**config.mk**
```make
export PLATFORM = asap7
export DESIGN_NAME = audio_gain_sched
export DESIGN_NICKNAME = d
export VERILOG_FILES = /design/src/rtl/audio_gain_sched.sv
export SDC_FILE = /design/constraint.sdc
export NUM_CORES = 1
export LEC_CHECK = 0
export BUFFER_PORTS_ARGS = -buffer_cell BUFx2_ASAP7_75t_R
export CELL_PAD_IN_SITES_DETAIL_PLACEMENT = 2
export CELL_PAD_IN_SITES_GLOBAL_PLACEMENT = 2
export CORE_ASPECT_RATIO = 1.25
export CORE_MARGIN = 1
export CORE_UTILIZATION = 41
export CORNER = TC
export CTS_BUF_LIST = BUFx8_ASAP7_75t_R
export CTS_CLUSTER_DIAMETER = 10
export DETAILED_ROUTE_END_ITERATION = 10
export HOLD_SLACK_MARGIN = 6.0
export PLACE_DENSITY_LB_ADDON = 0.1
export SLEW_MARGIN = 30
export SYNTH_ARGS = -nofsm -noshare
export SYNTH_HDL_FRONTEND = slang
export SYNTH_SLANG_ARGS = --single-unit
```
**constraint.sdc**
```tcl
# times in ps, capacitances in fF
create_clock -name clk -period 1145 [get_ports clk]
set_input_delay 57.25 -clock clk [delete_from_list [all_inputs] [get_ports clk]]
set_output_delay 57.25 -clock clk [all_outputs]
set_load 5 [all_outputs]
```
**src/rtl/audio_gain_sched.sv**
```systemverilog
// Stereo gain stage: per-frame gain ramp, one shared multiplier.
// Four-state schedule from frame capture to registered, saturated output.
module audio_gain_sched #(
  parameter int GAIN_W    = 12,
  parameter int RAMP_STEP = 64
) (
  input  logic              clk,
  input  logic              rst,
  input  logic              valid,
  input  logic [15:0]       lft_in,
  input  logic [15:0]       rht_in,
  input  logic [GAIN_W-1:0] vol,
  input  logic              mute,
  input  logic              ovr_clr,
  output logic [15:0]       lft_out,
  output logic [15:0]       rht_out,
  output logic              out_vld,
  output logic              busy,
  output logic              overrun
);

  localparam int PW = 16 + GAIN_W + 1;
  localparam int DW = GAIN_W + 2;
  localparam logic signed [PW-1:0] SMAX = PW'(32767);
  localparam logic signed [PW-1:0] SMIN = PW'(-32768);

  typedef enum logic [1:0] {
    IDLE,
    MUL_L,
    MUL_R,
    UPD
  } state_t;

  state_t                   r_state;
  state_t                   w_next;
  logic                     r_valid_d;
  logic                     w_edge;
  logic signed [15:0]       r_lft;
  logic signed [15:0]       r_rht;
  logic        [GAIN_W-1:0] r_geff;
  logic        [GAIN_W-1:0] w_target;
  logic        [GAIN_W-1:0] w_gnext;
  logic signed [DW-1:0]     w_diff;
  logic signed [DW-1:0]     w_abs;
  logic signed [DW-1:0]     w_step;
  logic signed [15:0]       w_mul_a;
  logic signed [PW-1:0]     w_prod;
  logic signed [PW-1:0]     r_prod_l;
  logic signed [PW-1:0]     r_prod_r;
  logic        [15:0]       r_lo;
  logic        [15:0]       r_ro;
  logic                     r_vld;
  logic                     r_ovr;

  function automatic logic [15:0] scale(
    input logic signed [PW-1:0] p
  );
    logic signed [PW-1:0] s;
    s = p >>> (GAIN_W - 1);
    if (s > SMAX)
      return 16'h7fff;
    else if (s < SMIN)
      return 16'h8000;
    else
      return s[15:0];
  endfunction

  assign w_edge = valid & ~r_valid_d;
  assign w_target = mute ? '0 : vol;
  assign w_step = DW'(RAMP_STEP);
  assign w_diff = $signed({2'b00, w_target})
                - $signed({2'b00, r_geff});
  assign w_abs = w_diff[DW-1] ? -w_diff : w_diff;

  always_comb begin
    w_gnext = w_target;
    if (w_abs > w_step) begin
      if (w_diff[DW-1])
        w_gnext = r_geff - GAIN_W'(RAMP_STEP);
      else
        w_gnext = r_geff + GAIN_W'(RAMP_STEP);
    end
  end

  // One multiplier, operand steered by schedule state
  assign w_mul_a = (r_state == MUL_R) ? r_rht : r_lft;
  assign w_prod = PW'(w_mul_a)
                * PW'($signed({1'b0, r_geff}));

  always_comb begin
    w_next = r_state;
    unique case (r_state)
      IDLE:    if (w_edge) w_next = MUL_L;
      MUL_L:   w_next = MUL_R;
      MUL_R:   w_next = UPD;
      UPD:     w_next = IDLE;
      default: w_next = IDLE;
    endcase
  end

  always_ff @(posedge clk) begin
    if (rst) begin
      r_state   <= IDLE;
      r_valid_d <= 1'b1;
      r_lft     <= '0;
      r_rht     <= '0;
      r_geff    <= '0;
      r_prod_l  <= '0;
      r_prod_r  <= '0;
      r_lo      <= '0;
      r_ro      <= '0;
      r_vld     <= 1'b0;
      r_ovr     <= 1'b0;
    end else begin
      r_state   <= w_next;
      r_valid_d <= valid;
      r_vld     <= 1'b0;
      if (r_state == IDLE && w_edge) begin
        r_lft  <= lft_in;
        r_rht  <= rht_in;
        r_geff <= w_gnext;
      end
      if (r_state == MUL_L)
        r_prod_l <= w_prod;
      if (r_state == MUL_R)
        r_prod_r <= w_prod;
      if (r_state == UPD) begin
        r_lo  <= scale(r_prod_l);
        r_ro  <= scale(r_prod_r);
        r_vld <= 1'b1;
      end
      // A drop in the same cycle as a clear keeps the flag
      if (w_edge && r_state != IDLE)
        r_ovr <= 1'b1;
      else if (ovr_clr)
        r_ovr <= 1'b0;
    end
  end

  assign lft_out = r_lo;
  assign rht_out = r_ro;
  assign out_vld = r_vld;
  assign overrun = r_ovr;
  assign busy    = (r_state != IDLE);

endmodule
```
**asap7_excerpts/config.mk**
```make
# From asap7/config.mk (excerpt)
# A value set with ?= is a default, which the design's own settings replace.
export DONT_USE_CELLS          = *x1p*_ASAP7* *xp*_ASAP7*
export DONT_USE_CELLS          += SDF* ICG*
export IO_PLACER_H             ?= M4
export IO_PLACER_V             ?= M5
export MIN_ROUTING_LAYER       ?= M2
export MIN_CLK_ROUTING_LAYER   ?= M4
export MAX_ROUTING_LAYER       ?= M7
```
**asap7_excerpts/tech.lef**
```lef
# From asap7/lef/asap7_tech_1x_201209.lef (excerpt)
LAYER M2
  TYPE ROUTING ;
  DIRECTION HORIZONTAL ;
  WIDTH 0.018 ;
  PITCH 0.045 0.036 ;
END M2
LAYER M3
  TYPE ROUTING ;
  DIRECTION VERTICAL ;
  PITCH 0.036 ;
  WIDTH 0.018 ;
END M3
LAYER M4
  TYPE ROUTING ;
  DIRECTION HORIZONTAL ;
  PITCH 0.048 ;
  WIDTH 0.024 ;
END M4
LAYER M5
  TYPE ROUTING ;
  DIRECTION VERTICAL ;
  PITCH 0.048 ;
  WIDTH 0.024 ;
END M5
LAYER M6
  TYPE ROUTING ;
  DIRECTION HORIZONTAL ;
  PITCH 0.064 ;
  WIDTH 0.032 ;
END M6
LAYER M7
  TYPE ROUTING ;
  DIRECTION VERTICAL ;
  PITCH 0.064 ;
  WIDTH 0.032 ;
  TYPE ROUTING ;
  DIRECTION VERTICAL ;
END M7
# From asap7/lef/asap7sc7p5t_28_R_1x_220121a.lef (excerpt)
SITE asap7sc7p5t
  CLASS CORE ;
  SIZE 0.054 BY 0.270 ;
END asap7sc7p5t
```
**asap7_excerpts/setRC.tcl**
```tcl
# From asap7/setRC.tcl (excerpt)
# kohm/um and fF/um, for estimates until the routed wires are extracted.
set_layer_rc -layer M2 -resistance 4.62311E-02 -capacitance 1.84542E-01
set_layer_rc -layer M3 -resistance 3.63251E-02 -capacitance 1.53955E-01
set_layer_rc -layer M4 -resistance 2.03083E-02 -capacitance 1.89434E-01
set_layer_rc -layer M5 -resistance 1.93005E-02 -capacitance 1.71593E-01
set_layer_rc -layer M6 -resistance 1.18619E-02 -capacitance 1.76146E-01
set_layer_rc -layer M7 -resistance 1.25311E-02 -capacitance 1.47030E-01
set_wire_rc -signal -resistance 3.23151E-02 -capacitance 1.73323E-01
set_wire_rc -clock -resistance 5.13971E-02 -capacitance 1.44549E-01
```
**asap7_excerpts/cells.lib**
```liberty
/* Excerpt of the cell library that the flow read, with its values unchanged. It holds, for a
   selection of cell families, the type with the most total area after synthesis of the first run.
   Some cells of the worst setup path after layout of the first run are included. Delay tables are
   given for some arcs of that path. The other tables are samples, cut to their first index points.
   Units and nominal conditions, the same in each file, are given once. Everything else is left out.
   */
/* asap7/lib/NLDM/asap7sc7p5t_AO_RVT_TT_nldm_211120.lib.gz */
library (asap7sc7p5t_AO_RVT_TT_nldm_211120) {
  delay_model : table_lookup;
  capacitive_load_unit (1,ff);
  leakage_power_unit : "1pW";
  time_unit : "1ps";
  voltage_unit : "1V";
  nom_temperature : 25;
  nom_voltage : 0.7;
  operating_conditions (PVT_0P7V_25C) {
    process : 1;
    temperature : 25;
    voltage : 0.7;
  }
  lu_table_template (delay_template_7x7_x1) {
    variable_1 : input_net_transition;
    variable_2 : total_output_net_capacitance;
  }
  cell (AO21x2_ASAP7_75t_R) {
    area : 0.10206;
    pin (Y) {
      direction : output;
      function : "(A1 * A2) + (B)";
      timing () {
        related_pin : "A1";
        timing_sense : positive_unate;
        timing_type : combinational;
        cell_fall (delay_template_7x7_x1) {
          index_1 ("5, 10, 20, 40, 80, 160, 320");
          index_2 ("1.44, 2.88, 5.76, 11.52, 23.04, 46.08, 92.16");
          values ( \
            "24.2869, 27.7812, 33.5188, 43.5906, 62.6349, 100.13, 174.899", \
            "25.6917, 29.1681, 34.9186, 45.0047, 64.0458, 101.542, 176.311", \
            "28.9825, 32.4551, 38.2093, 48.3022, 67.3462, 104.846, 179.63", \
            "35.1656, 38.66, 44.4161, 54.5548, 73.5718, 111.081, 185.851", \
            "44.5791, 48.2551, 54.2084, 64.4383, 83.5897, 121.102, 195.862", \
            "57.4978, 61.4716, 67.5228, 78.0676, 97.2472, 134.912, 209.729", \
            "75.2702, 79.7476, 86.4822, 97.1886, 116.34, 153.848, 228.79" \
          );
        }
      }
    }
    pin (A1) {
      direction : input;
      capacitance : 0.556339;
    }
    pin (A2) {
      direction : input;
      capacitance : 0.5718;
    }
    pin (B) {
      direction : input;
      capacitance : 0.572446;
    }
  }
}
/* asap7/lib/NLDM/asap7sc7p5t_INVBUF_RVT_TT_nldm_220122.lib.gz */
library (asap7sc7p5t_INVBUF_RVT_TT_nldm_211120) {
  cell (INVx1_ASAP7_75t_R) {
    area : 0.04374;
    leakage_power () {
      value : 51.1588;
    }
    pin (Y) {
      direction : output;
      function : "!A";
    }
    pin (A) {
      direction : input;
      capacitance : 0.619928;
    }
  }
}
/* asap7/lib/NLDM/asap7sc7p5t_OA_RVT_TT_nldm_211120.lib.gz */
library (asap7sc7p5t_OA_RVT_TT_nldm_211120) {
  lu_table_template (delay_template_7x7_x1) {
    variable_1 : input_net_transition;
    variable_2 : total_output_net_capacitance;
  }
  cell (OA31x2_ASAP7_75t_R) {
    area : 0.2187;
    pin (Y) {
      direction : output;
      function : "(A1 * B1) + (A2 * B1) + (A3 * B1)";
      timing () {
        related_pin : "A3";
        timing_sense : positive_unate;
        timing_type : combinational;
        cell_rise (delay_template_7x7_x1) {
          index_1 ("5, 10, 20, 40, 80, 160, 320");
          index_2 ("1.44, 2.88, 5.76, 11.52, 23.04, 46.08, 92.16");
          values ( \
            "25.0597, 28.948, 35.5849, 47.5392, 70.5684, 116.254, 207.462", \
            "26.418, 30.3392, 36.9512, 48.9353, 71.9606, 117.645, 208.855", \
            "29.3961, 33.2785, 39.8913, 51.8587, 74.8906, 120.668, 211.832", \
            "35.1633, 39.0822, 45.7021, 57.6546, 80.714, 126.412, 217.638", \
            "43.4085, 47.4747, 54.2281, 66.5204, 89.6147, 135.322, 226.557", \
            "55.3356, 59.6919, 66.6801, 78.7915, 102.048, 148.162, 239.359", \
            "71.7353, 76.673, 84.1675, 96.7368, 119.841, 165.786, 257.357" \
          );
        }
      }
    }
    pin (A1) {
      direction : input;
      capacitance : 0.881756;
    }
    pin (A2) {
      direction : input;
      capacitance : 0.886317;
    }
    pin (A3) {
      direction : input;
      capacitance : 1.06364;
    }
    pin (B1) {
      direction : input;
      capacitance : 0.5018;
    }
  }
}
/* asap7/lib/NLDM/asap7sc7p5t_SEQ_RVT_TT_nldm_220123.lib */
library (asap7sc7p5t_SEQ_RVT_TT_nldm_220123) {
  power_lut_template (passive_power_template_7x1) {
    variable_1 : input_transition_time;
  }
  cell (DFFHQNx1_ASAP7_75t_R) {
    area : 0.2916;
    leakage_power () {
      value : 229.737;
    }
    pin (QN) {
      direction : output;
      function : "IQN";
    }
    pin (CLK) {
      direction : input;
      capacitance : 0.474736;
      internal_power () {
        when : "(!D * !QN)";
        fall_power (passive_power_template_7x1) {
          index_1 ("5, 10, 20");
          values ( \
            "0.573837, 0.570405, 0.564506" \
          );
        }
      }
    }
    pin (D) {
      direction : input;
      capacitance : 0.558822;
    }
    ff (IQN,IQNN) {
      clocked_on : "CLK";
      next_state : "!D";
    }
  }
}
/* asap7/lib/NLDM/asap7sc7p5t_SIMPLE_RVT_TT_nldm_211120.lib.gz */
library (asap7sc7p5t_SIMPLE_RVT_TT_nldm_211120) {
  lu_table_template (delay_template_7x7_x1) {
    variable_1 : input_net_transition;
    variable_2 : total_output_net_capacitance;
  }
  power_lut_template (power_template_7x7_x1) {
    variable_1 : input_transition_time;
    variable_2 : total_output_net_capacitance;
  }
  cell (FAx1_ASAP7_75t_R) {
    area : 0.20412;
    leakage_power () {
      value : 212.189;
    }
    pin (CON) {
      direction : output;
      function : "(!A * !B) + (!A * !CI) + (!B * !CI)";
      internal_power () {
        related_pin : "CI";
        when : "(!A * B)";
        rise_power (power_template_7x7_x1) {
          index_1 ("5, 10");
          index_2 ("0.72, 1.44");
          values ( \
            "0.210659, 0.211477", \
            "0.209169, 0.209889" \
          );
        }
      }
    }
    pin (SN) {
      direction : output;
      function : "(A * B * !CI) + (A * !B * CI) + (!A * B * CI) + (!A * !B * !CI)";
    }
    pin (A) {
      direction : input;
      capacitance : 1.82696;
    }
    pin (B) {
      direction : input;
      capacitance : 1.99671;
    }
    pin (CI) {
      direction : input;
      capacitance : 1.49446;
    }
  }
  cell (NOR2x1_ASAP7_75t_R) {
    area : 0.08748;
    leakage_power () {
      value : 82.0628;
    }
    pin (Y) {
      direction : output;
      function : "(!A * !B)";
    }
    pin (A) {
      direction : input;
      capacitance : 1.00136;
    }
    pin (B) {
      direction : input;
      capacitance : 1.01718;
    }
  }
  cell (OR3x1_ASAP7_75t_R) {
    area : 0.08748;
    pin (Y) {
      direction : output;
      function : "(A) + (B) + (C)";
      timing () {
        related_pin : "B";
        timing_sense : positive_unate;
        timing_type : combinational;
        cell_fall (delay_template_7x7_x1) {
          index_1 ("5, 10, 20, 40, 80, 160, 320");
          index_2 ("0.72, 1.44, 2.88, 5.76, 11.52, 23.04, 46.08");
          values ( \
            "27.4302, 31.0292, 36.947, 47.2419, 66.3424, 103.807, 178.462", \
            "28.5706, 32.1562, 38.094, 48.3869, 67.5059, 104.964, 179.622", \
            "30.9661, 34.5532, 40.4876, 50.7821, 69.9154, 107.366, 182.025", \
            "35.4464, 39.0772, 45.0603, 55.3883, 74.5117, 111.955, 186.613", \
            "42.1911, 46.0072, 52.2006, 62.8343, 82.1971, 119.682, 194.327", \
            "52.2049, 56.285, 62.7755, 73.5906, 93.0974, 131.046, 205.641", \
            "67.7803, 72.1708, 79.2073, 90.3937, 110.074, 147.822, 223.104" \
          );
        }
      }
    }
    pin (A) {
      direction : input;
      capacitance : 0.591509;
    }
    pin (B) {
      direction : input;
      capacitance : 0.553062;
    }
    pin (C) {
      direction : input;
      capacitance : 0.553348;
    }
  }
}
```
Word level (Yosys, flattened, before mapping)

Cells that the tools add are included.

Bits in registers: 139
Bits in latches: 0
Bits in writable memories: 0
ROM bits: 0
Bits of input ports: 49
Output and inout bits: 35
Word-level logic and storage cells: 46
Memories kept: 0

Add/sub/neg operators: 4
Multipliers: 1
Div/mod/pow operators: 0
Order comparisons: 5
Eq/ne operators: 4
Shift-type cells: 0
Mux-type cells: 14
Bitwise gates (word level): 2
Reduce and logical (&&, ||, !) cells: 5

Operators by type and width:

| kind                  | count |
|---|---|
| $mux 16               | 5 |
| $gt 18x16->1 const B  | 2 |
| $lt 18x16->1 const B  | 2 |
| $mux 12               | 3 |
| $mul 16x13->29        | 1 |
| $gt 14x8->1 const B   | 1 |
| $mux 14               | 1 |
| $neg 13->14           | 1 |
| $sub 12x12->13        | 1 |
| $add 12x7->12 const B | 1 |
| $sub 12x7->12 const B | 1 |
| $pmux 2 s4            | 1 |
| $eq 2x2->1 const B    | 2 |
| $reduce_bool 2->1     | 2 |
| $mux 1                | 3 |
| $eq 2x1->1 const B    | 1 |
| $logic_and 1x1->1     | 2 |
| $logic_not 2->1       | 1 |
| $mux 2                | 1 |
| $ne 2x2->1 const B    | 1 |
| $and 1x1->1           | 1 |
| $not 1->1             | 1 |

Logic depth before layout (Yosys ltp)

Gate-level depths: netlist of the first run.

Depth in word-level cells: 6
Depth in mapped cells: 30

Least setup slack after synthesis of the first run

Ideal clock, no wire load.

Path kind: register to register
From: register r_state[1]
To: register r_prod_l[28]
Arrival time: 955.3 ps
Path slack: 169.7 ps
Cell stages (with the launch flop): 27
Buffers on the path: 4
Clock period less this slack: 975.3 ps
Path through: DFFHQNx1 > INVx2 > BUFx3 > NAND2x1 > BUFx2 > BUFx2 > AO21x1 > BUFx2 > OR2x2 > FAx1 > FAx1 > INVx1 > FAx1 > INVx1 > FAx1 > INVx1 > FAx1 > XOR2x2 > AND2x2 > INVx1 > OR3x1 > OR5x1 > AO31x2 > AO21x2 > OA221x2 > NOR3x1 > OA31x2

Cells in the longest elaborated chain, start to end: 3
Elaborated cells on any way between the ends: 4

Ends and longest elaborated chain:

| item                   | line | source |
|---|---|---|
| from (decl)            | 34   | `state_t r_state;` |
| from (signal assigned) | 115  | `r_state <= w_next;` |
| $eq 2x2->1             | 86   | `assign w_mul_a = (r_state == MUL_R) ? r_rht : r_lft;` |
| $mux 16                | 86   |  |
| $mul 16x13->29         | 88   | `* PW'($signed({1'b0, r_geff}));` |
| to (signal assigned)   | 124  | `r_prod_l <= w_prod;` |
| to (decl)              | 48   | `logic signed [PW-1:0] r_prod_l;` |

Several ways; a longest one is shown, not always the timed one.
A chain may end at the register's enable or synchronous reset.

Worst setup path after layout of the first run

Ends and elaborated chain as after synthesis.

Use of the excerpt's cells after synthesis of the first run

Cells by type:

| cell             | count | total area (µm²) |
|---|---|---|
| DFFHQNx1         | 117   | 34.117 |
| FAx1             | 160   | 32.659 |
| INVx1            | 325   | 14.216 |
| NOR2x1           | 122   | 10.673 |
| OR3x1            | 52    | 4.549 |
| OA31x2           | 5     | 1.094 |
| AO21x2           | 3     | 0.306 |
| other types (37) | 920   | 98.546 |
| total            | 1704  | 196.159 |

Worst setup path after layout of the first run, arc by arc

Loads are pin plus wire capacitance. Wire resistance can move a delay away from a plain table lookup.

Path kind: register to register
Clock arrival at the launching flip-flop: 65.5 ps

Arcs:

| cell     | timing arc | transitions  | wire delay to the input (ps) | input slew (ps) | fanout | load (fF) | cell delay (ps) | arrival at the output (ps) |
|---|---|---|---|---|---|---|---|---|
| DFFHQNx1 | CLK to QN  | rise to rise | 0.0                          | 16.2            | 2      | 2.30      | 60.2            | 125.7 |
| INVx2    | A to Y     | rise to fall | 0.1                          | 32.5            | 25     | 18.99     | 41.3            | 167.1 |
| NAND2x1  | A to Y     | fall to rise | 4.8                          | 75.6            | 13     | 10.61     | 75.6            | 247.4 |
| AO21x1   | A2 to Y    | rise to rise | 1.6                          | 110.8           | 14     | 15.76     | 88.8            | 337.9 |
| OR2x2    | B to Y     | rise to rise | 11.1                         | 157.3           | 1      | 1.54      | 46.3            | 395.3 |
| FAx1     | CI to SN   | rise to fall | 0.1                          | 15.9            | 1      | 2.11      | 65.9            | 461.3 |
| FAx1     | B to CON   | fall to rise | 0.1                          | 66.2            | 1      | 0.69      | 37.3            | 498.7 |
| FAx1     | CON to SN  | rise to fall | 0.0                          | 45.3            | 1      | 0.75      | 19.2            | 517.9 |
| INVx1    | A to Y     | fall to rise | 0.0                          | 30.7            | 1      | 1.73      | 19.5            | 537.4 |
| FAx1     | CI to SN   | rise to fall | 0.2                          | 23.2            | 1      | 0.75      | 42.5            | 580.1 |
| INVx1    | A to Y     | fall to rise | 0.1                          | 27.7            | 1      | 1.57      | 17.9            | 598.1 |
| FAx1     | CI to SN   | rise to fall | 0.1                          | 20.9            | 1      | 0.76      | 41.9            | 640.0 |
| INVx1    | A to Y     | fall to rise | 0.1                          | 27.8            | 1      | 2.03      | 20.0            | 660.1 |
| FAx1     | B to SN    | rise to fall | 0.1                          | 24.8            | 4      | 3.99      | 102.9           | 763.1 |
| XOR2x2   | B to Y     | fall to rise | 0.4                          | 119.3           | 1      | 0.57      | 55.6            | 819.1 |
| AND2x2   | B to Y     | rise to rise | 0.0                          | 11.2            | 1      | 0.83      | 19.9            | 839.0 |
| INVx1    | A to Y     | rise to fall | 0.1                          | 9.1             | 3      | 2.42      | 12.9            | 852.0 |
| OR3x1    | B to Y     | fall to fall | 0.1                          | 19.2            | 1      | 0.60      | 30.2            | 882.3 |
| OR5x1    | E to Y     | fall to fall | 0.0                          | 10.9            | 1      | 1.13      | 49.2            | 931.6 |
| AO31x2   | A3 to Y    | fall to fall | 0.1                          | 19.1            | 4      | 4.41      | 29.3            | 961.0 |
| AO21x2   | A1 to Y    | fall to fall | 1.3                          | 20.9            | 5      | 5.24      | 36.8            | 999.0 |
| OA221x2  | A1 to Y    | fall to fall | 1.7                          | 26.0            | 2      | 2.51      | 44.0            | 1044.7 |
| NOR3x1   | A to Y     | fall to rise | 0.5                          | 17.8            | 2      | 2.46      | 19.8            | 1065.0 |
| OA31x2   | A3 to Y    | rise to rise | 0.2                          | 29.9            | 1      | 0.79      | 30.5            | 1095.7 |

Arrival time: 1095.7 ps
Data required time: 1195.1 ps
Path slack: 99.4 ps

==> flow_metrics.tcl, run 1 <==
set metrics [dict create \
    outcome "finished, final reports clean" \
    leakage_nw 208 \
    cts_tree "done" \
    std_cell_rows 90 \
    synth_top_area_share_pct 17.4 \
    yosys_warnings 1 \
    initial_utilization_pct 41.4 \
    routedWlPerCell_um 2.58 \
    preCtsSetupSlack_ps 105 \
    postSynthCellCount 1704 \
    final_util_pct 43.6 \
    worst_slack_ps 99.4 \
    synth_area_per_cell_sq_um 0.115 \
    synth.distinct_cells 44 \
    layout-drive-gt1-share_pct 34.3 \
    tightest_slew_ps 201 \
    setup_tns_ps 0 \
    insertion_delay_ps 67 \
    cts.sink_count 117 \
    place_inst 1885 \
    firstDrtPassIters 4 \
    hold_viol 0 \
    p_per_area_nw_per_um2 1820 \
    dieHeight_um 26.5 \
    cp.arrival_ps 1096 \
    routed_wl_mm 4.96 \
    holdBufCountCts 0 \
    final_cells 1921 \
    dp.final_hpwl_mm 4.07 \
    clk_pin_slew_worst_paths_ps 16 \
    synth_area_leaders "DFFHQNx1, FAx1, INVx1" \
    synth.net_count 1913 \
    timing.max_cap.violations 0 \
    postRouteAntennaNets 0 \
    synth_top_area_cell "DFFHQNx1" \
    netlist_area_sq_um 196 \
    grt_usage_pct 10.8 \
    crit_required_ps 1195 \
    n_antenna_cell 0 \
    path_class "reg2reg" \
    io_pins 84 \
    wl_m2_mm 1.75 \
    first_global_vias 14200 \
    cts_buffers 17 \
    post_cts_resized 0 \
    fmax_mhz 956 \
    drc 0 \
    grt_start_max_net_pins 63 \
    finalSetupViolations 0 \
    start_kind "flop" \
    finalClockSkew_ps 7.40 \
    cts_setup_buffers 0 \
    htreeDepth 4 \
    vias 13700 \
    period_minus_slack_ps 1046 \
    die_area_sq_um 570 \
    yosys-top-cells-count "INVx1, FAx1, NOR2x1, DFFHQNx1, BUFx2" \
    rrSetupSlack_ps 99 \
    gp_congestion 0.575 \
    m4_length_um 189 \
    die_w_um 21.6 \
    synth_seq_area_share_pct 17.4 \
    drt_iter0_drc 282 \
    synth_seq_cells 117 \
    max-vdd-ir-drop_v 0.000811 \
    area_delta_synth_final_pct 5.32 \
    synth_most_common_cell "INVx1" \
    drv_slew 0 \
    overflow 0 \
    rsz0062_at_grt "false" \
    totalPowerFinal_mw 0.377 \
    async_flop_share_pct 0 \
    viasPerCell 7.16 \
    clockRootBuffer "BUFx8" \
    cts_buffer_depth 2 \
    setup.worst_path.end_class "flop" \
    dr_wl_m3_mm 2.90 \
    synth_flop_cell "DFFHQNx1" \
    fin_nets 1937 \
    worstPathMaxFanout 25 \
    max_slew_margin_pct 37.1 \
    min_path_type "in2reg" \
    grt_pass1_wl_mm 7.71 \
    core_sq_um 474 \
    port_buffers 83 \
    period_share_pct 91.3 \
]
registers in the layout (all words and copies together), names as in the netlist:
register / count
r_rht: 16
r_prod_r: 18
out_vld: 1
r_state: 2
overrun: 1
r_prod_l: 18
rht_out: 16
r_geff: 12
r_valid_d: 1
lft_out: 16
r_lft: 16
cell type report:
class | instances | area, sq um
inverter | 329 | 14.5
timing repair buffer | 104 | 8.12
clock inverter | 12 | 0.977
tap | 180 | 5.25
multi-input combinational | 1159 | 140
sequential | 117 | 34.1
fill | 3151 | 267
clock buffer | 20 | 3.50
path summary, 6_finish.rpt:
| kind | startpoint | end | cells after the start |
|---|---|---|---|
| max | r_state[1] | r_prod_l[28] | 22 |
| min | valid | r_valid_d | 2 |
| max reg2reg | r_state[1] | r_prod_l[28] | 22 |
| min reg2reg | lft_out[6] | lft_out[6] | 1 |
metrics by stage:
| stage | area (sq um) | hold slack (ps) |
|---|---|---|
| finish | 207 | 17.9 |
| detailed placement | 202 | 51.9 |
| floorplan | 196 | 50.2 |
| global placement | 202 | 51.4 |
| global route | 207 | 12.9 |
| CTS | 206 | 16.3 |
routing by layer:
layer	global-route usage (%)	vias to the layer above	share of wire [%]
M7	0	-	0
M6	0	0	0
M5	2.06	0	2.2
M4	1.84	75	3.8
M3	26.3	398	59
M2	21.3	8147	35
M1	-	5126	-
power by group:
group          internal, mW  total [mW]  switching [mW]
registers             0.129       0.135         0.00603
clock network        0.0633       0.117          0.0538
logic                0.0498       0.124          0.0741
cell families after synthesis:
kind of cell             synth area share, %
flip-flops                              17.4
AO/OA/AOI/OAI                           17.8
buffers and inverters                   11.2
adder cells (fa/ha/maj)                 19.8
XOR/XNOR                                9.28
AND/OR/NAND/NOR                         24.6
critical path, cell delays in order, from the launching register on:
cell and delay (ps):
DFFHQNx1 60, INVx2 41, NAND2x1 76, AO21x1 89
OR2x2 46, FAx1 66, FAx1 56, INVx1 19
FAx1 43, INVx1 18, FAx1 42, INVx1 20
FAx1 103, XOR2x2 56, AND2x2 20, INVx1 13
OR3x1 30, OR5x1 49, AO31x2 29, AO21x2 37
OA221x2 44, NOR3x1 20, OA31x2 30
layout by cell type (no fill, tap or decap), drive strengths merged, types with 46 or more instances in the layout:
cell,netlist,routed
INV,329,341
FA,160,160
BUF,99,124
NOR2,122,122
DFFHQN,117,117
OR2,86,86
NAND2,85,85
AO21,81,81
AND2,75,75
OA211,74,74
XNOR2,70,70
AND3,55,55
OR3,52,52
MAJ,47,47
OA21,46,46
(Power assumes the default switching activity.)
==> inputs of run 2 (changes only) <==
--- a/config.mk
+++ b/config.mk
@@ -6,6 +6,7 @@
 export NUM_CORES = 1
 export LEC_CHECK = 0
 export BUFFER_PORTS_ARGS = -buffer_cell BUFx2_ASAP7_75t_R
+export CAP_MARGIN = 20
 export CELL_PAD_IN_SITES_DETAIL_PLACEMENT = 2
 export CELL_PAD_IN_SITES_GLOBAL_PLACEMENT = 2
 export CORE_ASPECT_RATIO = 1.25
==> constraint.sdc (replaced) <==
# times in ps, capacitances in fF
create_clock -name clk -period 1145 [get_ports clk]
set_input_delay 57.25 -clock clk [delete_from_list [all_inputs] [get_ports clk]]
set_output_delay 57.25 -clock clk [all_outputs]
set_load 10 [all_outputs]
==> run 2 against run 1 <==
  * Count of clock-buffer cells in the layout fell by 1
  * Non-clock buffer count unchanged
  * Combinational power is essentially flat
  * Sequential cell count did not move
  * Largest power group unchanged
  * Sequential share of layout area is essentially flat
  * Worst setup slack improved by 1.1 ps
  * Critical path depth is the same
  * Worst hold slack improved by 2.4 ps
  * Design area rose by 0.22%
  * Register-to-register slack hardly changed
==> flow_metrics.tcl, run 2 (same netlist as run 1, synthesis figures left out) <==
set metrics [dict create \
    outcome "finished, final reports clean" \
    switchingPower_mw 0.138 \
    cts_buffer_depth 2 \
    timing.max_cap.violations 0 \
    wl_m2_mm 1.74 \
    crit_required_ps 1195 \
    tightest_slew_ps 204 \
    fin_nets 1937 \
    post_cts_resized 0 \
    drv_slew 0 \
    drt_iter0_drc 305 \
    dp.final_hpwl_mm 4.10 \
    insertion_delay_ps 67 \
    cts_tree "done" \
    p_clk_share_pct 31.4 \
    postRouteAntennaNets 0 \
    n_antenna_cell 0 \
    dieHeight_um 26.5 \
    min_path_type "in2reg" \
    clockRootBuffer "BUFx8" \
    routedWlPerCell_um 2.58 \
    period_minus_slack_ps 1045 \
    start_kind "flop" \
    io_pins 84 \
    final_util_pct 43.7 \
    finalSetupViolations 0 \
    max-vdd-ir-drop_v 0.000771 \
    port_buffers 83 \
    mostFrequentLayoutCells "INVx1, FAx1, NOR2x1" \
    clk_pin_slew_worst_paths_ps 17 \
    die_area_sq_um 570 \
    hold_viol 0 \
    period_share_pct 91.2 \
    rrSetupSlack_ps 100 \
    r2r_cells 22 \
    htreeDepth 4 \
    grt_start_max_net_pins 63 \
    finalClockSkew_ps 7.11 \
    m4_length_um 202 \
    cp.arrival_ps 1095 \
    cts_setup_buffers 0 \
    p_seq_share_pct 35.7 \
    crit_slowest_cell "FAx1" \
    first_global_vias 14200 \
    crit_path_start "r_state[1]" \
    core_sq_um 474 \
    drc 0 \
    r2r-start "r_state[1]" \
    viasPerCell 7.16 \
    place_area_sq_um 202 \
    std_cell_rows 90 \
    setup.worst_path.end_class "flop" \
    path_class "reg2reg" \
    worstPathMaxFanout 25 \
    max_slew_margin_pct 36.3 \
    path_cells "INVx2 > NAND2x1 > AO21x1 > OR2x2 > FAx1 > FAx1 > INVx1 > FAx1 > INVx1 > FAx1 > INVx1 > FAx1 > XOR2x2 > AND2x2 > INVx1 > OR3x1 > OR5x1 > AO31x2 > AO21x2 > OA221x2 > NOR3x1 > OA31x2" \
    setup_tns_ps 0 \
    die_w_um 21.6 \
    finalInstanceArea_sq_um 207 \
    largest_registers "r_prod_l: 18 flops, r_prod_r: 18 flops" \
    grt_usage_pct 10.8 \
    area_delta_synth_final_pct 5.55 \
    cts_buffers 17 \
    crit_top_cell "FAx1" \
    firstDrtPassIters 4 \
    routed_wl_mm 4.96 \
    fmax_mhz 957 \
    gp_congestion 0.575 \
    filler_cell_count 3166 \
    grt_pass1_wl_mm 7.73 \
    vias 13700 \
    switching_share_pct 36.4 \
    holdBufCountCts 0 \
    initial_utilization_pct 41.4 \
    mostFrequentLayoutCell "INVx1" \
    dr_wl_m3_mm 2.92 \
    overflow 0 \
    rsz0062_at_grt "false" \
    layout-drive-gt1-share_pct 34.4 \
    p_int_mw 0.241 \
    p_per_area_nw_per_um2 1830 \
    leakage_nw 208 \
    r2r_end "r_prod_l[28]" \
    cp_slowest_stage_delay_ps 102 \
    power_frac_comb_pct 32.9 \
    worstSetupEndpoint "r_prod_l[28]" \
    cts.sink_count 117 \
]
run 2: critical path, delay by kind of cell (launching register included):
family,cells,cell delay (ps)
flip-flops,1,60
buffers and inverters,5,109
AND/OR/NAND/NOR,6,241
XOR/XNOR,1,55
AO/OA/AOI/OAI,5,231
adder cells (fa/ha/maj),5,307
run 2: per-stage QoR:
stage,std cells,setup slack (ps),power [mW],hold slack [ps]
floorplan,1704,170,0.247,50.2
global placement,1885,127,0.261,51.4
detailed placement,1887,106,0.264,51.8
CTS,1919,99.8,0.380,16.8
global route,1921,50.5,0.391,15.0
finish,1921,100,0.379,20.3
run 2: power by group through the flow:
stage / Sequential (mW) / Clock, mW / Combinational (mW)
after floorplan: 0.136 / 0 / 0.111
after global placement: 0.140 / 0 / 0.122
after detailed placement: 0.140 / 0 / 0.124
after CTS: 0.136 / 0.120 / 0.125
after global routing: 0.135 / 0.124 / 0.131
final: 0.135 / 0.119 / 0.125
run 2: layer usage:
layer | part of all wire, % | vias up | global-route usage, %
M1 | - | 5130 | -
M4 | 4.1 | 74 | 1.75
M6 | 0 | 0 | 0
M3 | 59 | 430 | 26.5
M7 | 0 | - | 0
M5 | 2.1 | 0 | 1.87
M2 | 35 | 8114 | 21.3
run 2: how the worst min path moves through the flow:
stage          cells past startpoint          end        start  slack, ps
4_1_cts                            2    r_valid_d        valid         17
6_report                           2    r_valid_d        valid         20
5_1_grt                            2    r_valid_d        valid         15
2_1_floorplan                      1   rht_out[0]   rht_out[0]         50
3_5_place_dp                       1   rht_out[9]   rht_out[9]         52
3_3_place_gp                       1  rht_out[13]  rht_out[13]         51
run 2: final cells by class:
cell class,count,area (sq um),area share [%]
Sequential cell,117,34.1,16.5
Clock inverter,13,1.60,0.775
Tap cell,180,5.25,2.54
Clock buffer,19,3.32,1.61
Timing Repair Buffer,104,8.12,3.92
Inverter,329,14.5,7.00
Multi-Input combinational cell,1159,140,67.7
==> inputs of run 3 (changes only) <==
--- a/config.mk
+++ b/config.mk
@@ -5,7 +5,7 @@
 export SDC_FILE = /design/constraint.sdc
 export NUM_CORES = 1
 export LEC_CHECK = 0
-export BUFFER_PORTS_ARGS = -buffer_cell BUFx2_ASAP7_75t_R
+export BUFFER_PORTS_ARGS = -buffer_cell BUFx3_ASAP7_75t_R
 export CAP_MARGIN = 20
 export CELL_PAD_IN_SITES_DETAIL_PLACEMENT = 2
 export CELL_PAD_IN_SITES_GLOBAL_PLACEMENT = 2
@@ -18,6 +18,7 @@
 export DETAILED_ROUTE_END_ITERATION = 10
 export HOLD_SLACK_MARGIN = 6.0
 export PLACE_DENSITY_LB_ADDON = 0.1
+export REMOVE_ABC_BUFFERS = 1
 export SLEW_MARGIN = 30
 export SYNTH_ARGS = -nofsm -noshare
 export SYNTH_HDL_FRONTEND = slang
==> run 3 against run 2 <==
  * Worst hold slack lost 8.6 ps
  * Clock skew is 1.3 ps higher
  * Worst setup slack better by 13 ps
  * Power increased by 0.24%
  * Wire length is 3.5% lower
  * Combinational power about the same
  * Highest routed layer unchanged
==> flow_metrics.tcl, run 3 (same netlist as run 1, synthesis figures left out) <==
set metrics [dict create \
    p_clk_share_pct 31.3 \
    dp.final_hpwl_mm 3.97 \
    cts_buffer_depth 2 \
    finalInstanceArea_sq_um 209 \
    std_cell_rows 90 \
    fmax_mhz 970 \
    worstPathMaxFanout 16 \
    layout-drive-gt1-share_pct 34.6 \
    gp_congestion 0.560 \
    mostFrequentLayoutCells "INVx1, FAx1, NOR2x1" \
    drc 0 \
    routed_wl_mm 4.79 \
    htreeDepth 4 \
    n_antenna_cell 0 \
    initial_utilization_pct 41.4 \
    p_per_area_nw_per_um2 1820 \
    cp.arrival_ps 1091 \
    rsz0062_at_grt "false" \
    firstDrtPassIters 5 \
    start_kind "flop" \
    totalPowerFinal_mw 0.380 \
    core_sq_um 474 \
    place_area_sq_um 204 \
    timing.max_cap.violations 0 \
    multi_input_area_sq_um 140 \
    post_cts_resized 0 \
    cp_slowest_stage_delay_ps 100 \
    cp.depth 28 \
    p_int_mw 0.239 \
    period_share_pct 90.1 \
    switching_share_pct 37.1 \
    path_delay_family "adder cells" \
    grt_pass1_wl_mm 7.66 \
    switchingPower_mw 0.141 \
    vias 13700 \
    dieHeight_um 26.5 \
    min_path_type "in2reg" \
    drv_slew 0 \
    crit_buf_inv 4 \
    largest_registers "r_prod_l: 18 flops, r_prod_r: 18 flops" \
    area_delta_synth_final_pct 6.58 \
    crit_required_ps 1205 \
    tightest_slew_ps 212 \
    max-vdd-ir-drop_v 0.000836 \
    holdBufCountCts 0 \
    cts_buffers 17 \
    hold_viol 0 \
    cts_setup_buffers 0 \
    outcome "finished, final reports clean" \
    die_w_um 21.6 \
    max_slew_margin_pct 33.7 \
    routedWlPerCell_um 2.49 \
    filler_cell_count 3123 \
    fin_nets 1943 \
    mostFrequentLayoutCell "INVx1" \
    overflow 0 \
    power_frac_comb_pct 33.3 \
    port_buffers 83 \
    first_global_vias 14100 \
    clockRootBuffer "BUFx8" \
    leakage_nw 213 \
    drt_iter0_drc 271 \
    die_area_sq_um 570 \
    cts_tree "done" \
    worstHoldPathCells 2 \
    viasPerCell 7.08 \
    seq_area_sq_um 34.1 \
    io_pins 84 \
    r2r_cells 28 \
    insertion_delay_ps 71 \
    path_class "reg2reg" \
    setup.worst_path.end_class "flop" \
    period_minus_slack_ps 1031 \
    clk_pin_slew_worst_paths_ps 18 \
    grt_usage_pct 10.6 \
    grt_start_max_net_pins 49 \
    setup_tns_ps 0 \
    finalSetupViolations 0 \
    cts.sink_count 117 \
    crit_slowest_cell "DFFHQNx1" \
    p_seq_share_pct 35.4 \
    finalClockSkew_ps 8.45 \
    postRouteAntennaNets 0 \
]
-- run 3: cell types whose count changed in the layout (fill, tap and decap cells not counted) --
cell and change:
INVx2 -2, BUFx8 -2, INVx8 +1, INVx3 +3
INVx4 -2, BUFx12f +2, BUFx3 +85, INVx6 +2
BUFx2 -81
-- run 3: metrics by stage --
stage | cells | setup WS, ps | hold slack (ps) | utilization [%]
floorplan | 1605 | 99.6 | 50.2 | -
global placement | 1887 | 137 | 51.3 | 42.8
detailed placement | 1893 | 125 | 51.8 | 43.0
CTS | 1925 | 122 | 8.01 | 44.1
global route | 1927 | 70.9 | 7.35 | 44.1
finish | 1927 | 114 | 11.6 | 44.1
-- run 3: worst paths after layout --
check             start            to  slack, ps
max          r_state[0]  r_prod_l[25]        114
min reg2reg  rht_out[7]    rht_out[7]         51
min               valid     r_valid_d         12
max reg2reg  r_state[0]  r_prod_l[25]        114
-- run 3: power by group through the flow --
stage | Combinational (mW) | Sequential, mW | Clock, mW
detailed placement | 0.126 | 0.139 | 0
CTS | 0.127 | 0.135 | 0.121
finish | 0.127 | 0.134 | 0.119
global route | 0.133 | 0.134 | 0.125
global placement | 0.122 | 0.139 | 0
floorplan | 0.0987 | 0.141 | 0
-- run 3: cell type report --
type / count / area share (%)
clock buffer: 17 / 1.42
clock inverter: 15 / 0.914
inverter: 329 / 6.93
multi-input combinational: 1159 / 67.0
sequential: 117 / 16.3
tap: 180 / 2.51
timing repair buffer: 110 / 4.87
-- run 3: metal layers --
layer  global-route usage, %  routed length, um
M2                      22.1               1780
M7                         0                  0
M4                      1.93                203
M6                         0                  0
M3                      24.9               2720
M5                      1.90                 87
